**config.mk**
```make
export PLATFORM = ihp-sg13g2
export DESIGN_NAME = bus16bit_dist
export DESIGN_NICKNAME = d
export VERILOG_FILES = /design/src/rtl/bus16bit_pkg.sv /design/src/rtl/bus16bit_dist_fifo.sv /design/src/rtl/bus16bit_dist.sv
export SDC_FILE = /design/constraint.sdc
export NUM_CORES = 1
export LEC_CHECK = 0
export ABC_AREA = 0
export BUFFER_PORTS_ARGS = -buffer_cell sg13g2_buf_2
export CORE_MARGIN = 24
export CORE_UTILIZATION = 57
export DETAILED_ROUTE_END_ITERATION = 10
export PLACE_DENSITY = 0.82
export SYNTH_ARGS = -nofsm -noshare
export SYNTH_HDL_FRONTEND = slang
export SYNTH_SLANG_ARGS = --single-unit
```
**constraint.sdc**
```tcl
create_clock -name clk -period 4.5 [get_ports clk]
set_input_delay 1.125 -clock clk [delete_from_list [all_inputs] [get_ports clk]]
set_output_delay 1.125 -clock clk [all_outputs]
set_load 0.02 [all_outputs]
```
**src/rtl/bus16bit_pkg.sv**
```systemverilog
// rtl/bus16bit_pkg.sv - shared constants and types for the bus16bit distributor
package bus16bit_pkg;

  localparam int NCH = 4;
  localparam int W   = 16;

  typedef logic [1:0] sel_t;

  function automatic int occ_w(input int depth);
    return $clog2(depth) + 1;
  endfunction

endpackage

```
**src/rtl/bus16bit_dist_fifo.sv**
```systemverilog
// rtl/bus16bit_dist_fifo.sv - per-channel FIFO with occupancy count
module dist_fifo
  import bus16bit_pkg::*;
#(
  parameter int W     = 16,
  parameter int DEPTH = 2
) (
  input  logic                     clk,
  input  logic                     rst,
  input  logic                     push,
  input  logic                     pop,
  input  logic [W-1:0]             din,
  output logic [W-1:0]             dout,
  output logic                     full,
  output logic                     empty,
  output logic [occ_w(DEPTH)-1:0]  occ
);

  localparam int AW = $clog2(DEPTH);
  localparam int OW = occ_w(DEPTH);

  logic [W-1:0]  r_mem [DEPTH];
  logic [AW-1:0] r_wptr;
  logic [AW-1:0] r_rptr;
  logic [OW-1:0] r_occ;
  logic          w_do_push;
  logic          w_do_pop;

  assign full      = (r_occ == OW'(DEPTH));
  assign empty     = (r_occ == '0);
  assign occ       = r_occ;
  assign dout      = r_mem[r_rptr];
  // A full FIFO refuses a push even when popped in the same cycle.
  assign w_do_push = push && !full;
  assign w_do_pop  = pop && !empty;

  always_ff @(posedge clk or posedge rst) begin
    if (rst) begin
      for (int k = 0; k < DEPTH; k++) r_mem[k] <= '0;
      r_wptr <= '0;
      r_rptr <= '0;
      r_occ  <= '0;
    end else begin
      if (w_do_push) begin
        r_mem[r_wptr] <= din;
        r_wptr        <= r_wptr + 1'b1;
      end
      if (w_do_pop) r_rptr <= r_rptr + 1'b1;
      case ({w_do_push, w_do_pop})
        2'b10:   r_occ <= r_occ + OW'(1);
        2'b01:   r_occ <= r_occ - OW'(1);
        default: r_occ <= r_occ;
      endcase
    end
  end

endmodule

```
**src/rtl/bus16bit_dist.sv**
```systemverilog
// rtl/bus16bit_dist.sv - distributes bus words to four FIFO-buffered channels
module bus16bit_dist
  import bus16bit_pkg::*;
#(
  parameter int W     = bus16bit_pkg::W,
  parameter int DEPTH = 2
) (
  input  logic                          clk,
  input  logic                          rst,
  input  logic [W-1:0]                  i,
  input  sel_t                          s,
  input  logic                          iv,
  output logic                          ir,
  output logic [W-1:0]                  o0,
  output logic [W-1:0]                  o1,
  output logic [W-1:0]                  o2,
  output logic [W-1:0]                  o3,
  output logic [NCH-1:0]                ov,
  input  logic [NCH-1:0]                ordy,
  output logic [NCH*occ_w(DEPTH)-1:0]   occ,
  output logic [NCH-1:0]                ovf
);

  localparam int OW = occ_w(DEPTH);

  logic [NCH-1:0] w_full;
  logic [NCH-1:0] w_empty;
  logic [NCH-1:0] w_push;
  logic [NCH-1:0] w_pop;
  logic [W-1:0]   w_dout [NCH];
  logic [OW-1:0]  w_occ  [NCH];
  logic [NCH-1:0] r_ovf;

  // Ready depends only on the selected channel's fill state, never on ordy.
  assign ir = !w_full[s];

  genvar k;
  generate
    for (k = 0; k < NCH; k++) begin : g_ch
      assign w_push[k] = iv && ir && (s == sel_t'(k));
      assign w_pop[k]  = ordy[k] && !w_empty[k];
      assign ov[k]     = !w_empty[k];
      assign occ[k*OW +: OW] = w_occ[k];

      dist_fifo #(
        .W     (W),
        .DEPTH (DEPTH)
      ) u_fifo (
        .clk   (clk),
        .rst   (rst),
        .push  (w_push[k]),
        .pop   (w_pop[k]),
        .din   (i),
        .dout  (w_dout[k]),
        .full  (w_full[k]),
        .empty (w_empty[k]),
        .occ   (w_occ[k])
      );
    end
  endgenerate

  assign o0  = w_dout[0];
  assign o1  = w_dout[1];
  assign o2  = w_dout[2];
  assign o3  = w_dout[3];
  assign ovf = r_ovf;

  always_ff @(posedge clk or posedge rst) begin
    if (rst) begin
      r_ovf <= '0;
    end else if (iv && w_full[s]) begin
      r_ovf[s] <= 1'b1;
    end
  end

endmodule

```
==> flow_results.org, run 1 <==
** Run status
- Run status :: finished with violations
- The checks that failed: fanout limit.

** CTS
- In this run the number of H-tree levels came out at 5.
- In this run, post-CTS hold repair placed 0 buffers.
- CTS clock-pin slew for the worst setup and hold paths :: 20 ps
- Number of sinks on the clock net :: 148
- TritonCTS clock tree :: done
- The number of setup buffers added after CTS is 0.
- CTS-repair resized insts :: 0
- Clock network latency to the later pin of the worst-skew pair :: 370 ps
- Number of buffers created by CTS :: 49
- Master cell of the clock root buffer :: sg13g2_buf_8
- CTS Buffer Depth :: 3

** Timing
- The total count of max-transition violations in the final report was 0.
- After routing, the total negative slack on setup checks comes to 0 ps.
- Setup violations remaining at the end of the flow were counted as 0.
- WHS :: 288.1 ps
- For the pin with the worst max-slew slack, the measured transition is 454.1 ps.
- The max-fanout violation count is 1.
- Hold violation count in the final report :: 0
- Top achievable clock speed :: 368.5 MHz
- Of the available clock period, the critical path in the final layout requires 0.6030.
- The worst pin sits at a relative slew slack of 0.8189.
- Unrepaired setup endpoints after global routing :: false
- For the finished layout, the period the worst path requires is 2714 ps.
- Setup slack closes at between 1500 and 2000 ps.
- Worst Skew :: 6.213 ps

** Synthesis
- The synthesized netlist occupies a cell area of 12500 sq um.
- For this run, the number of Yosys warnings is 1.
- Post-synth net total :: 505
- Cell count after synthesis :: between 400 and 500
- For this run, the register share of the synthesized area comes to 0.5802.
- Average cell area after synthesis :: about 26 sq um
- Number of synthesized register bits :: ~150
- Distinct cells, synth :: 33

** Routing
- Detail Route Metal4 WL :: 198 um
- Number of violations reported at the end of detailed-routing iteration 0 :: 175
- Vias after detailed routing :: a little over 4000
- Remaining design rule violation count :: 0
- Via-to-Cell Ratio :: 6.301
- Metal2 wire length :: 12.40 mm
- Per-cell routed wire length :: 34.80 um
- Wires add up to 22.55 mm.
- Detailed-routed wire length on Metal3 :: 9.956 mm
- In this run the remaining antenna-violating nets after routing total 0.
- First-pass iteration count of the detailed router :: 4

** Layout
- Fill cells in the final layout number 860.
- Area grow syn2layout :: 16.74%
- Summing all flip-flop and latch instances after layout gives ~7300 sq um.
- The final layout contains 663 nets.
- Multi-input gate area in the final layout :: 4418 sq um
- Fraction of final layout cells with drive strength greater than 1 :: 0.2531
- The repair_antennas step left the layout with diodes totalling 0.

** Setup path
- STA puts the critical path data arrival time at 1590 ps.
- Required time of the critical path :: around 3400 ps
- Critical register-to-register path startpoint :: g_ch[0].u_fifo.occ[1]
- The worst setup path is launched from an input pin.
- Measured in cells, the most critical reg-to-reg path has a length of 5.
- The critical path is of the in -> out type.
- In this run the critical register-to-register path is captured at g_ch[0].u_fifo.r_mem[19].
- The worst register-to-register path has a setup slack of around 3000 ps.
- Crit Path Max Fanout :: 7
- The worst setup path is captured at an output pin.

** Flow run
- Max Cap Violations :: 0

** Place
- Estimated wirelength of the detail-placed design :: 16.58 mm
- At the end of routability-driven placement, the weighted congestion stood at ~0.5.
- OpenSTA, run right after detailed placement, puts the worst setup slack at approximately 1700 ps.
- In this run the tool buffered the top-level ports with approximately 110 buffer cells.

** Min path
- Hold worst-path end :: ovf[2]
- The worst hold path belongs to the class reg -> reg.
- Instance count along the most critical hold path :: 1
- In this run the most critical hold path is launched from ovf[2].

** Global routing
- GR Util Metal3 :: 0.1238
- Via count of the first global-routing pass :: 4643
- For this run, global-route usage on Metal4 was measured as 0.
- First-pass GRT wire length :: 34.38 mm
- Global route overflow :: 0
- GRT Metal2 Usage :: 0.2005
- Combined global-route utilization of all metal layers :: 0.07902
- Antenna violations before repair :: 0
- The global routing stage identified its most utilized layer as Metal2.
- Pin count of the biggest net entering global routing :: 17

** Floorplanning
- The die covers a little under 40000 sq um.
- Area of the core :: between 20000 and 25000 sq um
- The floorplan has 38 rows.
- Tap cells :: 0
- The floorplan step set the die height to 196.1 um.
- Initial Util :: 0.5884
- Measured along the x axis, the die boundary spans around 200 um.
- In this run the count of I/O pins placed on the die edge is 106.

** Pwr
- The internal power of the cells totals between 4000 and 5000 uW.
- For this design the total switching power over the nets is 1306 uW.
- Pleak :: ~0.55 uW
- Of the total power, the share spent switching nets is 0.2316.
- The share of total power dissipated in combinational logic is 0.246.
- Clock share of power :: 0.269
- Power density relative to cell area :: between 300 and 400 nW/um^2
- Of the total power, registers draw 0.485.
- Maximum vdd drop :: 0.005337 V
==> layer usage <==
metal | vias to the layer above | share of wire
Metal5 | - | 0
Metal4 | 0 | 0.0088
Metal3 | 40 | 0.44
Metal2 | 1914 | 0.55
Metal1 | 2129 | -
==> metrics by stage <==
stage,cells,cell area (sq um),total power (uW),utilization
floorplan,480,12500,3667,-
global placement,587,13020,4116,0.6130
detailed placement,587,13020,4157,0.6130
CTS,648,14590,5690,0.6869
global route,648,14590,5873,0.6869
finish,648,14590,5639,0.6869
==> worst max-delay path, cell delays in order <==
cell           delay [ps]
sg13g2_buf_2          100
sg13g2_mux4_1         240
sg13g2_inv_1           30
sg13g2_buf_2           90
==> synthesized netlist by cell type <==
cell type	instances	share of area
sg13g2_or4_1	1	0.0012
sg13g2_buf_2	4	0.0029
sg13g2_nor2b_2	4	0.0041
sg13g2_nand2b_1	7	0.0051
sg13g2_nand4_1	3	0.0026
sg13g2_nand3_1	4	0.0029
sg13g2_a21o_1	1	0.0010
sg13g2_nor3_1	2	0.0015
sg13g2_and3_1	1	0.0010
sg13g2_xor2_1	2	0.0023
sg13g2_buf_16	6	0.022
sg13g2_mux4_1	1	0.0030
sg13g2_xnor2_1	4	0.0046
sg13g2_nor4_1	2	0.0017
sg13g2_o21ai_1	9	0.0065
sg13g2_or2_1	4	0.0029
sg13g2_and2_1	3	0.0022
sg13g2_nand2_1	9	0.0052
sg13g2_or3_1	1	0.0010
sg13g2_buf_8	11	0.021
sg13g2_buf_4	4	0.0046
sg13g2_dfrbpq_1	148	0.58
sg13g2_a21oi_1	1	0.00073
sg13g2_nor2b_1	7	0.0051
sg13g2_nand3b_1	5	0.0051
sg13g2_inv_1	9	0.0039
sg13g2_mux2_1	193	0.28
sg13g2_nor3_2	5	0.0065
sg13g2_nor2_1	3	0.0017
sg13g2_nand2b_2	1	0.0012
sg13g2_a221oi_1	2	0.0023
sg13g2_buf_1	21	0.012
sg13g2_a22oi_1	2	0.0017
==> logic make-up after synthesis <==
kind of cell / synth area share
multiplexers: 0.2833
flip-flops: 0.5802
AND/OR/NAND/NOR: 0.05097
buffers and inverters: 0.06621
AO/OA/AOI/OAI: 0.01234
XOR/XNOR: 0.006970
==> cell type report <==
cell class | count | share of cell area
Clock buffer | 49 | 0.1031
Clock inverter | 12 | 0.004478
Inverter | 9 | 0.003358
Multi-Input combinational cell | 277 | 0.3029
Sequential cell | 148 | 0.4970
Timing Repair Buffer | 153 | 0.08918
==> cell usage in the layout (no fill, tap or decap) <==
master	count
sg13g2_nand3_1	4
sg13g2_xor2_1	2
sg13g2_nand2b_2	1
sg13g2_buf_2	105
sg13g2_a21oi_1	1
sg13g2_and3_1	1
sg13g2_nand2_1	9
sg13g2_nor4_1	2
sg13g2_nor3_1	2
sg13g2_nor3_2	5
sg13g2_buf_8	33
sg13g2_mux2_1	193
sg13g2_a22oi_1	2
sg13g2_nand3b_1	5
sg13g2_or3_1	1
sg13g2_nor2b_2	4
sg13g2_or4_1	1
sg13g2_and2_1	3
sg13g2_nand2b_1	7
sg13g2_buf_16	16
sg13g2_nor2b_1	7
sg13g2_nand4_1	3
sg13g2_nor2_1	3
sg13g2_a221oi_1	2
sg13g2_xnor2_1	4
sg13g2_mux4_1	1
sg13g2_dfrbpq_1	148
sg13g2_a21o_1	1
sg13g2_or2_1	4
sg13g2_buf_1	48
sg13g2_o21ai_1	9
sg13g2_inv_1	21
==> how the worst max path moves through the flow <==
stage	from	end	slack, ps	depth (start not counted)
final	s[0]	ir	1790	4
after global routing	s[1]	ir	1750	5
after CTS	s[0]	ir	1780	4
after detailed placement	s[1]	g_ch[1].u_fifo.r_mem[20]	1720	7
after global placement	s[0]	ir	1780	4
after floorplan	rst	g_ch[0].u_fifo.occ[0]	640	1
==> power groups by stage <==
| stage | clock (uW) | combinational [uW] | sequential, uW |
|---|---|---|---|
| final | 1520 | 1380 | 2740 |
| after CTS | 1520 | 1430 | 2740 |
| after global routing | 1590 | 1510 | 2780 |
| after floorplan | 0 | 992 | 2680 |
| after detailed placement | 0 | 1410 | 2750 |
| after global placement | 0 | 1390 | 2720 |
==> flip-flops by register name, indices dropped and copies added, names as in the netlist <==
register,count
g_ch.u_fifo.r_rptr,4
g_ch.u_fifo.r_mem,128
ovf,4
g_ch.u_fifo.occ,8
g_ch.u_fifo.r_wptr,4
(Power assumes the default switching activity.)
==> run 2: changes to the inputs <==
--- a/config.mk
+++ b/config.mk
@@ -5,12 +5,12 @@
 export SDC_FILE = /design/constraint.sdc
 export NUM_CORES = 1
 export LEC_CHECK = 0
-export ABC_AREA = 0
+export ABC_AREA = 1
 export BUFFER_PORTS_ARGS = -buffer_cell sg13g2_buf_2
 export CORE_MARGIN = 24
 export CORE_UTILIZATION = 57
 export DETAILED_ROUTE_END_ITERATION = 10
-export PLACE_DENSITY = 0.82
+export PLACE_DENSITY = 0.81
 export SYNTH_ARGS = -nofsm -noshare
 export SYNTH_HDL_FRONTEND = slang
 export SYNTH_SLANG_ARGS = --single-unit
==> constraint.sdc (replaced) <==
create_clock -name clk -period 2.81 [get_ports clk]
set_input_delay 0.7025 -clock clk [delete_from_list [all_inputs] [get_ports clk]]
set_output_delay 0.7025 -clock clk [all_outputs]
set_load 0.02 [all_outputs]
==> run 2 against run 1 <==
Largest cell class unchanged. Clock power increased by 60%. Critical path depth increased by 3. Non-clock buffer count increased by 32. Utilization increased by 0.12 points. The run still ends with fanout limit unresolved. Sequential cell count unchanged. Combinational power increased by 62%. Count of clock-buffer cells in the layout unchanged. Die area increased by 4.0%. Cell area increased by 5.5%.
==> flow_results.org, run 2 <==
** Timing
- Final Setup Violations :: 0
- The worst pin sits at a relative slew slack of 0.8762.
- Number of max-fanout violations in the final report :: 1
- Total negative setup slack :: 0 ps
- Top achievable clock speed :: 482.0 MHz
- On the final layout, the worst clock skew is approximately 7.5 ps.
- Setup repair after global routing left no endpoint under its margin.
- Dividing the final minimum period by the clock period gives 0.7384.
- Post-route minimum period :: 2075 ps
- Final number of max-transition violations :: 0
- Slew at the pin with the worst max-slew slack :: 310.4 ps
- The final-report hold violation count is 0.

** Global routing
- The first global-routing pass estimated 39.77 mm of wire.
- Combined global-route utilization of all metal layers :: 0.08799
- Via count of the first global-routing pass :: ~5700
- Entering global routing, the biggest net connects 17 pins.
- Antenna violations before repair :: 0
- Global route overflow :: 0

** Layout
- Final instance count without filler cells :: 1012
- Most common cell after layout, fill and taps aside :: sg13g2_o21ai_1
- Flip-flop count of the largest register, all copies and words added :: ~130
- Number of nets in the layout :: 1027
- In the layout the commonest cells are sg13g2_o21ai_1 (194), sg13g2_nand2_1 (160), sg13g2_dfrbpq_1 (148).
- Register with the most flip-flops :: g_ch.u_fifo.r_mem
- Area grow syn2layout :: 16.88%
- Fraction of final layout cells with drive strength greater than 1 :: 0.2342
- Diode insertion count for antenna repair :: 0

** Synthesis
- Commonest cells in the netlist :: sg13g2_o21ai_1 (194), sg13g2_nand2_1 (160), sg13g2_dfrbpq_1 (148)
- Number of synthesized register bits :: 148
- By area the synthesized netlist is led by sg13g2_dfrbpq_1 (55%), sg13g2_o21ai_1 (13%), sg13g2_nand2_1 (8.8%).
- Yosys Warn Count :: 1
- Library cell with the largest summed area after synthesis :: sg13g2_dfrbpq_1
- Cell count after synthesis :: 827
- The number of different library cells used by synthesis comes to 19.
- Among all flip-flop cells after synthesis, the most frequent one is sg13g2_dfrbpq_1.
- Sequential area share after synthesis :: 0.5507
- In this run the mean area of a mapped cell was 15.92 sq um.
- Counting every net in the synthesized netlist gives 852.
- The mapped netlist covers 13170 sq um.
- Yosys top cell area share :: 0.5507
- Most common cell in the netlist :: sg13g2_o21ai_1

** Pwr
- Maximum vdd drop :: 0.01335 V
- Power consumption :: 9100 uW
- Power density relative to cell area :: 591.3 nW/um^2
- Of the total power, the clock network draws 0.268.
- Internal power comes to around 6700 uW.
- For this design the static power due to leakage is 0.5445 uW.
- Switching power as a share of total power :: 0.2646
- Of the total power, combinational logic draws 0.246.
- In this run the power spent charging and discharging nets is roughly 2400 uW.
- Sequential share of power :: 0.486

** Routing
- After detailed routing, the number of vias per cell comes to 5.740.
- In the routed design, unresolved DRC markers number 0.
- Aggregate routed wire length :: 26.20 mm
- Number of violations reported at the end of detailed-routing iteration 0 :: 325
- First-pass iteration count of the detailed router :: 4
- Per-cell routed wire length :: 25.89 um
- Number of nets still failing antenna checks after routing :: 0
- The routed layout has 5809 vias.

** Floorplanning
- Horizontal extent of the die :: about 200 um
- After floorplanning, the core was sized to cover around 22000 sq um.
- Initial Util :: 0.5888
- During tapcell insertion the tool placed 0 well taps.
- The floorplan has 39 rows.
- Die outline height :: 200.0 um
- The floorplan step defined a die boundary enclosing 39990 sq um.
- 106 I/O pins were placed.

** Place
- Final weighted congestion in routability-driven placement :: 0.5350
- Total instance count after detailed placement :: 951
- Input and output buffers added on the ports amount to around 110.
- After legalization and detailed placement, the total HPWL measured 19.07 mm.

** Setup path
- STA classifies the critical path endpoint as an output pin.
- The setup path with the least slack is of type in -> out.
- Launching element of the worst setup path :: s[0]
- Crit path arrival time :: 1370 ps
- Crit Path Max Fanout :: 5
- STA classifies the critical path startpoint as an input pin.
- In this run the critical register-to-register path is launched from g_ch[0].u_fifo.occ[1].
- Required time of the critical path :: 2110 ps

** Min path
- The startpoint identified for the worst hold timing path is ovf[0].
- Worst Hold Class :: reg -> reg

** CTS
- After clock tree synthesis, the flow added hold-fix buffers numbering 0.
- TritonCTS built the clock tree.
- Once the clock tree was built, the setup fixing pass inserted 0 buffers.
- CTS clock-pin slew for the worst setup and hold paths :: 20 ps
- Number of sinks on the clock net :: 148
- Post-CTS repair changed the size of 0 cells.
- CTS built an H-tree with a depth of 5.
- Clock network latency to the later pin of the worst-skew pair :: 370 ps
- Number of buffers created by CTS :: just under 50
- The cell sitting at the root of the clock tree is a sg13g2_buf_8.
- CTS Buffer Depth :: 3

** Run status
- Run status :: finished with violations
- Violated checks :: fanout limit

** Flow run
- Max-cap violations in this run came to 0.
==> run 2: cell count changes after synthesis, moves of 9 or more <==
cell,delta
sg13g2_mux2_1,-193
sg13g2_nand2_2,+63
sg13g2_o21ai_1,+185
sg13g2_inv_1,+126
sg13g2_buf_2,+9
sg13g2_nand2_1,+151
sg13g2_buf_8,+14
==> run 2: cell type report <==
| type | count | area, sq um |
|---|---|---|
| Fill cell | 1061 | 6973 |
| Clock inverter | 12 | 65.32 |
| Multi-Input combinational cell | 476 | 4226 |
| Timing Repair Buffer | 185 | 1555 |
| Inverter | 142 | 787.5 |
| Sequential cell | 148 | 7250 |
| Clock buffer | 49 | 1504 |
==> run 2: final timing paths <==
check | cells after the start | endpoint | slack, ps
max in group asynchronous | 5 | g_ch[2].u_fifo.r_mem[28] | 1360
hold reg to reg | 1 | ovf[0] | 280
hold / removal | 1 | ovf[0] | 280
min in group asynchronous | 3 | g_ch[3].u_fifo.r_mem[16] | 760
setup / recovery | 7 | ir | 740
setup reg to reg | 11 | g_ch[1].u_fifo.r_mem[9] | 1070
==> run 2: layer usage <==
| metal | share of wire | GRT usage | wire (um) | vias to the layer above |
|---|---|---|---|---|
| Metal2 | 0.51 | 0.2134 | 13360 | 2632 |
| Metal3 | 0.46 | 0.1444 | 11980 | 146 |
| Metal5 | 0.00095 | 0 | 25 | - |
| Metal1 | - | - | - | 3029 |
| Metal4 | 0.032 | 0.001673 | 833 | 2 |
==> run 2: cell families after synthesis <==
logic type / share of synthesized area
AO/OA/AOI/OAI: 0.1364
XOR/XNOR: 0.01323
buffers and inverters: 0.1283
flip-flops: 0.5507
AND/OR/NAND/NOR: 0.1713
==> run 2: through the flow <==
step / cell area [sq um] / hold WS (ps) / setup slack (ps) / utilization
after floorplan: 13170 / 276.5 / 612.1 / -
after global placement: 13820 / 276.0 / 581.2 / 0.6180
after detailed placement: 13820 / 277.6 / 507.0 / 0.6180
after CTS: 15390 / 286.5 / 738.7 / 0.6882
after global routing: 15390 / 295.5 / 638.3 / 0.6882
final: 15390 / 282.0 / 735.2 / 0.6882
==> run 2: worst max-delay path, stage by stage <==
cell and delay (ps):
sg13g2_buf_2 90, sg13g2_nand2_2 60, sg13g2_inv_2 50, sg13g2_nand2_1 50, sg13g2_nand2_2 70, sg13g2_nor2_1 200, sg13g2_buf_2 170
==> run 2: power by group through the flow <==
stage	Sequential [uW]	Combinational [uW]	Clock [uW]
global route	4490	2500	2550
CTS	4430	2290	2440
floorplan	4360	1500	0
global placement	4420	2220	0
finish	4420	2240	2430
detailed placement	4440	2260	0
